===== config.mk =====
export PLATFORM = ihp-sg13g2
export DESIGN_NAME = bus_arbiter
export DESIGN_NICKNAME = d
export VERILOG_FILES = /design/src/rtl/bus_arbiter_pkg.sv /design/src/rtl/bus_arbiter_rr_picker.sv /design/src/rtl/bus_arbiter.sv
export SDC_FILE = /design/constraint.sdc
export NUM_CORES = 1
export LEC_CHECK = 0
export ABC_AREA = 0
export BUFFER_PORTS_ARGS = -buffer_cell sg13g2_buf_2
export CAP_MARGIN = 20
export CORE_AREA = 20 20 83 86
export CTS_BUF_LIST = sg13g2_buf_16
export CTS_CLUSTER_SIZE = 8
export DETAILED_ROUTE_END_ITERATION = 8
export DIE_AREA = 0 0 103 106
export HOLD_SLACK_MARGIN = 0.03
export PLACE_DENSITY_LB_ADDON = 0.1
export SYNTH_ARGS = -nofsm -noshare
export SYNTH_HDL_FRONTEND = slang
export SYNTH_SLANG_ARGS = --single-unit

===== constraint.sdc =====
create_clock -name clk -period 1.3 [get_ports clk]
set_input_delay 0.26 -clock clk [delete_from_list [all_inputs] [get_ports clk]]
set_output_delay 0.26 -clock clk [all_outputs]
set_load 0.01 [all_outputs]

===== src/rtl/bus_arbiter_pkg.sv =====
// Shared types and sizing helpers for the system-bus arbiter.
// State encodings are plain constants so legacy code can still compare raw values.
package bus_arbiter_pkg;

    typedef logic [1:0] state_t;

    localparam state_t ST_IDLE   = 2'd0;
    localparam state_t ST_ACTIVE = 2'd1;
    localparam state_t ST_HOLD   = 2'd2;

    localparam int unsigned DEFAULT_TIMEOUT = 255;

    function automatic int unsigned owner_width(input int unsigned n);
        return (n <= 2) ? 1 : $clog2(n);
    endfunction

    // Watchdog counter must be able to hold the limit value itself.
    function automatic int unsigned cnt_width(input int unsigned t);
        return (t < 2) ? 1 : $clog2(t + 1);
    endfunction

endpackage


===== src/rtl/bus_arbiter_rr_picker.sv =====
// Combinational round-robin picker with an optional fixed-priority override.
// Standalone so it can be reused for interrupt arbitration.
module rr_picker #(
    parameter int unsigned NumReq   = 2,
    parameter int unsigned IdxWidth = 1
) (
    input  logic [NumReq-1:0]   req,
    input  logic [IdxWidth-1:0] last,
    input  logic                pri_en,
    input  logic [IdxWidth-1:0] pri_idx,
    output logic [NumReq-1:0]   pick,
    output logic [IdxWidth-1:0] pick_idx,
    output logic                valid
);

    logic [IdxWidth-1:0] cand;

    always_comb begin
        // NOTE: every output gets a default first so no path leaves it unassigned (no latch).
        valid    = 1'b0;
        pick_idx = '0;
        cand     = '0;
        if (pri_en && req[pri_idx]) begin
            valid    = 1'b1;
            pick_idx = pri_idx;
        end else begin
            // Scan farthest-first so the nearest requester after `last` is written last and wins.
            for (int k = int'(NumReq); k >= 1; k--) begin
                cand = IdxWidth'((int'(last) + k) % int'(NumReq));
                if (req[cand]) begin
                    valid    = 1'b1;
                    pick_idx = cand;
                end
            end
        end
        pick = '0;
        if (valid) pick[pick_idx] = 1'b1;
    end

endmodule


===== src/rtl/bus_arbiter.sv =====
// Grants the single system-bus slave path to one requester at a time and
// holds it until completion, watchdog timeout, or the end of a locked sequence.
module bus_arbiter
    import bus_arbiter_pkg::*;
#(
    parameter int unsigned NumMasters     = 2,
    parameter bit          PriorityEnable = 1'b1,
    parameter int unsigned PriorityMaster = 0,
    parameter int unsigned TimeoutCycles  = DEFAULT_TIMEOUT,
    localparam int unsigned OwnerWidth    = owner_width(NumMasters)
) (
    input  logic                  clk,
    input  logic                  rst,
    input  logic [NumMasters-1:0] req,
    input  logic [NumMasters-1:0] lock,
    input  logic                  inhibit,
    input  logic                  bus_done,
    input  logic                  bus_err,
    output logic [NumMasters-1:0] gnt,
    output logic [OwnerWidth-1:0] owner,
    output logic                  bus_valid,
    output logic [NumMasters-1:0] rsp_done,
    output logic [NumMasters-1:0] rsp_err,
    output logic                  timeout
);

    localparam int unsigned CntWidth = cnt_width(TimeoutCycles);

    state_t                state_q;
    logic [OwnerWidth-1:0] last_q;
    logic [CntWidth-1:0]   cnt_q;
    logic [NumMasters-1:0] to_rsp_q;
    logic [NumMasters-1:0] pick;
    logic [OwnerWidth-1:0] pick_idx;
    logic                  pick_valid;
    logic                  done_now;
    logic                  timeout_hit;

    rr_picker #(
        .NumReq   (NumMasters),
        .IdxWidth (OwnerWidth)
    ) u_picker (
        .req      (req),
        .last     (last_q),
        .pri_en   (PriorityEnable),
        .pri_idx  (OwnerWidth'(PriorityMaster)),
        .pick     (pick),
        .pick_idx (pick_idx),
        .valid    (pick_valid)
    );

    assign done_now    = (state_q == ST_ACTIVE) && bus_done;
    assign timeout_hit = (TimeoutCycles != 0) && (cnt_q == CntWidth'(TimeoutCycles));

    // Completion responses are same-cycle; timeout responses come from the registered path.
    assign rsp_done = (done_now ? gnt : '0) | to_rsp_q;
    assign rsp_err  = ((done_now && bus_err) ? gnt : '0) | to_rsp_q;

    // NOTE: sequential state uses non-blocking assignments so every flop samples pre-edge values.
    always_ff @(posedge clk or posedge rst) begin
        if (rst) begin
            state_q   <= ST_IDLE;
            gnt       <= '0;
            owner     <= '0;
            bus_valid <= 1'b0;
            last_q    <= OwnerWidth'(NumMasters - 1);
            cnt_q     <= '0;
            timeout   <= 1'b0;
            to_rsp_q  <= '0;
        end else begin
            timeout  <= 1'b0;
            to_rsp_q <= '0;
            case (state_q)
                ST_IDLE: begin
                    if (!inhibit && pick_valid) begin
                        gnt       <= pick;
                        owner     <= pick_idx;
                        last_q    <= pick_idx;
                        bus_valid <= 1'b1;
                        cnt_q     <= '0;
                        state_q   <= ST_ACTIVE;
                    end
                end
                ST_ACTIVE: begin
                    // Completion takes precedence over a watchdog expiring in the same cycle.
                    if (bus_done) begin
                        bus_valid <= 1'b0;
                        cnt_q     <= '0;
                        if (lock[owner]) begin
                            state_q <= ST_HOLD;
                        end else begin
                            gnt     <= '0;
                            state_q <= ST_IDLE;
                        end
                    end else if (timeout_hit) begin
                        timeout   <= 1'b1;
                        to_rsp_q  <= gnt;
                        gnt       <= '0;
                        bus_valid <= 1'b0;
                        cnt_q     <= '0;
                        state_q   <= ST_IDLE;
                    end else begin
                        cnt_q <= cnt_q + CntWidth'(1);
                    end
                end
                ST_HOLD: begin
                    if (req[owner]) begin
                        bus_valid <= 1'b1;
                        cnt_q     <= '0;
                        state_q   <= ST_ACTIVE;
                    end else if (!lock[owner]) begin
                        gnt     <= '0;
                        state_q <= ST_IDLE;
                    end
                end
                default: state_q <= ST_IDLE;
            endcase
        end
    end

endmodule


==> results_dict.tcl, run 1 <==
set metrics [dict create \
    status "finished clean" \
    postRouteAntennaNets 0 \
    setup-violations-final 0 \
    cts_tree "built" \
    dr.pass1.iters 4 \
    yosysWarnings 1 \
    grt_usage_pct 4.14 \
    p_sw_uw 463 \
    cts_max_level 2 \
    combPwrFrac_pct 17.1 \
    ir_drop_mv 5.74 \
    cpLargestDelayFamily "simple AND/OR/NAND/NOR gates" \
    maxSlewViolCount 0 \
    arrival_ns 0.95 \
    min_period_ns 1.21 \
    clk_latency_ns 0.13 \
    slowest_stage "dfrbpq_1" \
    r2r_end "gnt[1]" \
    holdWs_ns 0.294 \
    vias 786 \
    drt_iter0_markers 16 \
    hp-start "req[0]" \
    post-cts-setup-buffer-count 0 \
    rsz0062_at_grt "no" \
    grt_pass1_vias 770 \
    clk_pin_slew_ns 0.02 \
    whs_endpoint "owner" \
    dieArea_mm2 0.0109 \
    rows 16 \
    cts_resized 0 \
    synth.top_cell.area_share_pct 48.8 \
    max_slew_margin_pct 90.7 \
    die_x_um 103 \
    r2r_cells 4 \
    grt_max_degree 9 \
    overflow 0 \
    ys_seq_area_share_pct 48.8 \
    die_h_um 106 \
    layout-drive-gt1-share_pct 17.8 \
    cts_buffers 5 \
    clkPwrFrac_pct 36.5 \
    setup_tns_ns 0 \
    synthTopCellsByArea "dfrbpq_1 49%, a21oi_1 5.3%, inv_1 3.8%" \
    synth_fp_nets 117 \
    cts_max_path_buffers 2 \
    hold_depth 2 \
    p_leak_uw 0.116 \
    worstPathRequired_ns 1.04 \
    intPower_uw 1590 \
    grt_pass1_wl_mm 4.62 \
    pwr-share-seq_pct 46.3 \
    hp-class "primary input to register" \
    coreArea_mm2 0.00377 \
    crit_type "register to primary output" \
    vias_per_cell 5.82 \
    p_per_area_mw_per_mm2 978 \
    timing.rr.start "cnt_q[0]" \
    drv_cap 0 \
    cp-start-kind "register" \
    path_cells "nor2b_1 -> and2_1 -> a21o_1 -> and2_1 -> buf_2" \
    antenna_found_initial 0 \
    timing.fmax_mhz 828 \
    numClockSinks 17 \
    dpl.hpwl_mm 2.20 \
    synth_area_per_cell_um2 15.8 \
    ys_seq_elements 17 \
    cp_num_buf_inv 1 \
    finalWirelength_mm 2.95 \
    fin_skew_ns 0.00170 \
    n_tap_cell 0 \
    worstPathMaxFanout 7 \
    diodes 0 \
    endpoint_kind "primary output" \
    boundaryPins 18 \
    swShare_pct 22.5 \
    yosysTopAreaCell "dfrbpq_1" \
    syn_to_final_growth_pct 23.2 \
    ctsHoldBuffers 0 \
    crit_top_cell "and2_1" \
    worstMarginPinSlew_ns 0.232 \
    hold_viol 0 \
    syn_inst 108 \
    port_buffers 17 \
    fin_nets 143 \
    cp_slowest_stage_delay_ns 0.24 \
    start_util_pct 45.2 \
    drv_fanout 0 \
    remaining_drc_errors 0 \
    yosysUniqueCellTypes 25 \
    reg2reg_slack_ns 0.14 \
    wl_per_cell_um 21.8 \
    post-route-period-util_pct 92.9 \
    place.gp.congestion 0.485 \
    syn_area_mm2 0.00171 \
    most-common-layout-cells "17 x dfrbpq_1, 17 x buf_2, 15 x inv_1, 10 x a21oi_1, 7 x nor3_1" \
    clockRootBuffer "buf_16" \
]
## registers in the layout, summed over array words and instances (netlist names)
register	flops
state_q	2
owner	1
to_rsp_q	2
cnt_q	8
gnt	2
bus_valid	1
timeout	1
## cell families after synthesis
family / after synthesis / share of synthesized area [%]
buf+inv: 14 / 5.63
flops: 17 / 48.8
simple gates: 48 / 26.4
xor+xnor: 1 / 0.850
compound gates: 25 / 15.2
mux: 3 / 3.19
## cell usage after synthesis
cell type and n:
mux2_1 3, nor2_2 1, a22oi_1 5, nand2b_1 3
nand2_1 6, buf_8 1, o21ai_1 4, a21o_1 5
nor3_1 7, nor2b_1 4, xnor2_1 1, a21oi_1 10
and3_1 1, or2_1 6, a221oi_1 1, nand3_1 5
nand3b_1 2, and2_1 6, inv_1 12, nand4_1 3
nand2b_2 1, dfrbpq_1 17, buf_1 1, nor2_1 2
and4_1 1
## stage by stage
stage               area, um2  utilization (%)  cells  power (uW)  worst slack (ns)
global placement         1860             49.3    127        1310             0.219
floorplan                1710                -    108        1180             0.291
global route             2100             55.7    135        2150            0.0239
CTS                      2100             55.7    135        2080            0.0763
finish                   2100             55.7    135        2060            0.0929
detailed placement       1860             49.3    127        1310             0.141
## worst register-to-register path, stage by stage, from the launching register on
cell and delay [ns]:
dfrbpq_1 0.24, and4_1 0.27, nand4_1 0.20, a221oi_1 0.25, o21ai_1 0.08
## worst max-delay path by stage
stage / cells past startpoint / slack, ns / endpoint / from
after global routing: 5 / 0.02 / rsp_err[1] / state_q[0]
final: 5 / 0.09 / rsp_err[1] / state_q[0]
after global placement: 4 / 0.22 / gnt[0] / cnt_q[0]
after floorplan: 4 / 0.29 / rsp_err[0] / bus_done
after detailed placement: 4 / 0.14 / gnt[1] / cnt_q[0]
after CTS: 5 / 0.08 / rsp_err[1] / state_q[0]
## layout make-up
| cell class | instances | area [um2] |
|---|---|---|
| repair buffers | 21 | 183 |
| clock buffers | 5 | 227 |
| flip-flops and latches | 17 | 833 |
| fillers | 218 | 1670 |
| multi-input cells | 77 | 778 |
| inverters | 12 | 65.3 |
| clock inverters | 3 | 16.3 |
## power groups by stage
stage	Clock [uW]	Combinational, uW	Sequential, uW
final	752	353	953
after global routing	793	393	965
after CTS	763	360	952
after floorplan	0	228	950
after global placement	0	353	953
after detailed placement	0	354	958
## metal layers
| layer | global-route usage (%) | wire length (um) | up-vias |
|---|---|---|---|
| Metal5 | 0 | 0 | - |
| Metal4 | 0 | 29 | 0 |
| Metal3 | 6.29 | 1300 | 10 |
| Metal2 | 11.0 | 1620 | 338 |
| Metal1 | - | - | 438 |
(Power assumes the default switching activity.)
==> run 2, diff against run 1 <==
Settings changed: REMOVE_ABC_BUFFERS set to 1.
==> run 2 against run 1 <==
- final area unchanged
- flip-flop and latch count unchanged
- clock-buffer cell count unchanged
- total power down 0.26%
- non-clock buffer count unchanged
- highest routed layer unchanged
- global-route usage about the same
- sequential share of layout area unchanged
- sequential power about the same
- via count down 2.2%
- final cell count unchanged
- die area unchanged
==> results_dict.tcl, run 2 (synthesis results as in run 1) <==
set metrics [dict create \
    path_cells "nor2b_1 -> and2_1 -> a21o_1 -> and2_1 -> buf_2" \
    die_h_um 106 \
    arrival_ns 0.94 \
    postRouteAntennaNets 0 \
    fin_skew_ns 0.000553 \
    largest_reg_flops 8 \
    crit_type "register to primary output" \
    place.gp.congestion 0.487 \
    vias_per_cell 5.70 \
    crit_start "state_q[0]" \
    maxSlewViolCount 0 \
    finalWirelength_mm 2.89 \
    r2r_end "gnt[0]" \
    worstPathRequired_ns 1.04 \
    cp_slowest_stage_delay_ns 0.23 \
    syn_to_final_growth_pct 23.2 \
    setup-violations-final 0 \
    utilization_pct 55.7 \
    clk_latency_ns 0.13 \
    holdWs_ns 0.295 \
    antenna_found_initial 0 \
    die_x_um 103 \
    start_util_pct 45.2 \
    n_tap_cell 0 \
    remaining_drc_errors 0 \
    cts_max_path_buffers 2 \
    layout-drive-gt1-share_pct 17.8 \
    cp-start-kind "register" \
    cts_resized 0 \
    grt_max_degree 9 \
    cts_max_level 2 \
    timing.fmax_mhz 835 \
    drt_iter0_markers 22 \
    overflow 0 \
    grt_pass1_vias 769 \
    dr.pass1.iters 4 \
    rsz0062_at_grt "no" \
    metal2_length_mm 1.65 \
    reg2reg_slack_ns 0.16 \
    clk_pin_slew_ns 0.02 \
    wl_per_cell_um 21.4 \
    status "finished clean" \
    crit_path_end "rsp_err[0]" \
    timing.rr.start "cnt_q[0]" \
    drv_fanout 0 \
    cts_buffers 5 \
    max_slew_margin_pct 90.9 \
    post-route-period-util_pct 92.1 \
    hp-class "register to register" \
    coreArea_mm2 0.00377 \
    diodes 0 \
    p_per_area_mw_per_mm2 976 \
    clockRootBuffer "buf_16" \
    crit_top_cell "and2_1" \
    wl_metal4_um 31 \
    setup_tns_ns 0 \
    regMostFlops "cnt_q" \
    port_buffers 17 \
    route.metal3.wl_mm 1.21 \
    worstMarginPinSlew_ns 0.228 \
    boundaryPins 18 \
    numClockSinks 17 \
    ctsHoldBuffers 0 \
    rows 16 \
    r2r_cells 4 \
    hold_viol 0 \
    dieArea_mm2 0.0109 \
    dpl.hpwl_mm 2.24 \
    drv_cap 0 \
    fin_nets 143 \
    slowest_stage "dfrbpq_1" \
    min_period_ns 1.20 \
    endpoint_kind "primary output" \
    p_leak_uw 0.117 \
    most-common-layout-cells "17 x dfrbpq_1, 17 x buf_2, 15 x inv_1, 10 x a21oi_1, 7 x nor3_1" \
    ir_drop_mv 4.28 \
    vias 769 \
    grt_pass1_wl_mm 4.77 \
    cts_tree "built" \
    worstPathMaxFanout 7 \
    grt_usage_pct 4.10 \
    post-cts-setup-buffer-count 0 \
]
[run 2: cell counts in the layout (fill, tap and decap cells not counted)]
No cell type changed its count.
[run 2: metrics by stage]
stage	worst slack, ns	area (um2)	power [uW]	std cells
finish	0.102	2100	2050	135
global placement	0.219	1860	1310	127
floorplan	0.300	1680	1180	106
detailed placement	0.166	1860	1310	127
CTS	0.0880	2100	2070	135
global route	0.0240	2100	2150	135
[run 2: critical path, delay by kind of cell, from the launching register on]
family	cells	cell delay, ns
AOI/OAI and AO/OA	1	0.12
buffers and inverters	1	0.08
DFF	1	0.23
and+or+nand+nor	3	0.37
[run 2: layout make-up]
| class | count | area, um2 |
|---|---|---|
| flip-flops and latches | 17 | 833 |
| clock buffers | 5 | 227 |
| clock inverters | 3 | 16.3 |
| inverters | 12 | 65.3 |
| repair buffers | 21 | 183 |
| multi-input cells | 77 | 778 |
| fillers | 216 | 1670 |
[run 2: layer usage]
layer / global-route usage, % / share of wire (%)
Metal5: 0 / 0
Metal4: 0 / 1.1
Metal3: 6.02 / 42
Metal2: 11.2 / 57
[run 2: worst min path at each step]
| stage | cells after the start | from | slack [ns] | to |
|---|---|---|---|---|
| after detailed placement | 2 | bus_valid | 0.29 | bus_valid |
| after floorplan | 2 | cnt_q[3] | 0.29 | cnt_q[3] |
| after global placement | 2 | bus_valid | 0.29 | bus_valid |
| final | 1 | gnt[1] | 0.30 | to_rsp_q[1] |
| after global routing | 2 | req[0] | 0.31 | owner |
| after CTS | 2 | req[0] | 0.29 | owner |
[run 2: report_power, final]
part | switching, uW | total, uW | internal [uW]
Sequential | 81.5 | 952 | 870
Combinational | 195 | 354 | 158
Clock | 181 | 746 | 565
==> run 3, diff against run 2 <==
==> constraint.sdc (replaced) <==
create_clock -name clk -period 1.3 [get_ports clk]
set_input_delay 0.13 -clock clk [delete_from_list [all_inputs] [get_ports clk]]
set_output_delay 0.13 -clock clk [all_outputs]
set_load 0.01 [all_outputs]
==> run 3 against run 2 <==
- die area unchanged
- final area unchanged
- total power up 0.31%
- wire length up 3.8%
- global-route usage up 0.18 points
==> results_dict.tcl, run 3 (synthesis results as in run 1) <==
set metrics [dict create \
    status "finished clean" \
    endpoint_kind "register" \
    cp-start-kind "register" \
    hold_viol 0 \
    rsz0062_at_grt "no" \
    setup-violations-final 0 \
    setup_tns_ns 0 \
    boundaryPins 18 \
    maxSlewViolCount 0 \
    coreArea_mm2 0.00377 \
    grt_max_degree 9 \
    remaining_drc_errors 0 \
    vias 788 \
    drv_fanout 0 \
    wl_per_cell_um 22.2 \
    cts_max_path_buffers 2 \
    use_metal4_pct 0 \
    clockRootBuffer "buf_16" \
    dieArea_mm2 0.0109 \
    dr.pass1.iters 4 \
    min_period_ns 1.15 \
    grt_pass1_wl_mm 5.07 \
    grt_pass1_vias 837 \
    drv_cap 0 \
    cts_max_level 2 \
    regMostFlops "cnt_q" \
    cts_buffers 5 \
    cts_tree "built" \
    syn_to_final_growth_pct 23.2 \
    finalWirelength_mm 3.00 \
    crit_type "register to register" \
    place.gp.congestion 0.484 \
    p_per_area_mw_per_mm2 979 \
    use_metal3_pct 6.22 \
    grtUsagemetal2_pct 11.8 \
    overflow 0 \
    port_buffers 17 \
    cts_resized 0 \
    ctsHoldBuffers 0 \
    numClockSinks 17 \
    die_h_um 106 \
    post-route-period-util_pct 88.2 \
    clk_pin_slew_ns 0.02 \
    cpLargestDelayFamily "simple AND/OR/NAND/NOR gates" \
    dpl.hpwl_mm 2.36 \
    timing.fmax_mhz 872 \
    cp_slowest_stage_delay_ns 0.28 \
    most-common-layout-cells "17 x dfrbpq_1, 17 x buf_2, 15 x inv_1, 10 x a21oi_1, 7 x nor3_1" \
    cp_num_buf_inv 0 \
    postRouteAntennaNets 0 \
    grt_usage_pct 4.29 \
    layout-drive-gt1-share_pct 17.8 \
    vias_per_cell 5.84 \
    p_leak_uw 0.115 \
    clk_latency_ns 0.13 \
    path_cells "and4_1 -> nand4_1 -> a221oi_1 -> o21ai_1" \
    busiest_layer "Metal2" \
    start_util_pct 45.2 \
    rows 16 \
    antenna_found_initial 0 \
    n_tap_cell 0 \
    largest_reg_flops 8 \
    worstPathMaxFanout 7 \
    slowest_stage "and4_1" \
    arrival_ns 1.16 \
    worstPathRequired_ns 1.31 \
    diodes 0 \
    fin_skew_ns 0.000922 \
    post-cts-setup-buffer-count 0 \
    drt_iter0_markers 45 \
    worstMarginPinSlew_ns 0.239 \
    hp-class "primary input to register" \
    max_slew_margin_pct 90.5 \
    die_x_um 103 \
    fin_cells 135 \
    fin_nets 143 \
    place_inst 127 \
    ir_drop_mv 8.72 \
]
-- run 3: cell counts in the layout (fill, tap and decap cells not counted) --
No cell type changed its count.
-- run 3: report_power, final --
part / total [uW] / switching (uW) / internal, uW
Sequential: 954 / 84.1 / 870
Clock: 749 / 183 / 566
Combinational: 355 / 197 / 158
-- run 3: area by class of cell --
class | count | area (um2)
repair buffers | 21 | 183
multi-input cells | 77 | 778
clock buffers | 5 | 227
clock inverters | 3 | 16.3
fillers | 221 | 1670
inverters | 12 | 65.3
flip-flops and latches | 17 | 833
-- run 3: metrics by stage --
stage          hold WS (ns)  power (uW)  utilization, %  cell area, um2  setup WS [ns]
2_1_floorplan         0.202        1180               -            1680          0.300
3_3_place_gp          0.291        1310            49.3            1860          0.236
3_5_place_dp          0.294        1320            49.3            1860          0.162
4_1_cts               0.169        2070            55.7            2100          0.164
5_1_grt               0.191        2150            55.7            2100         0.0749
6_report              0.171        2060            55.7            2100          0.153
-- run 3: layer usage --
metal   vias to the layer above  wire (um)
Metal5                        -          0
Metal4                        0         40
Metal3                        6       1270
Metal2                      342       1690
Metal1                      440          -
-- run 3: worst paths after layout --
check	from	endpoint	slack [ns]	depth (start not counted)
worst max-delay path	cnt_q[0]	gnt[1]	0.15	4
worst min-delay path	req[0]	owner	0.17	2
worst max register to register	cnt_q[0]	gnt[1]	0.15	4
worst min register to register	bus_valid	bus_valid	0.30	2
max in group asynchronous	rst	bus_valid	0.78	3
min in group asynchronous	rst	timeout	0.22	2
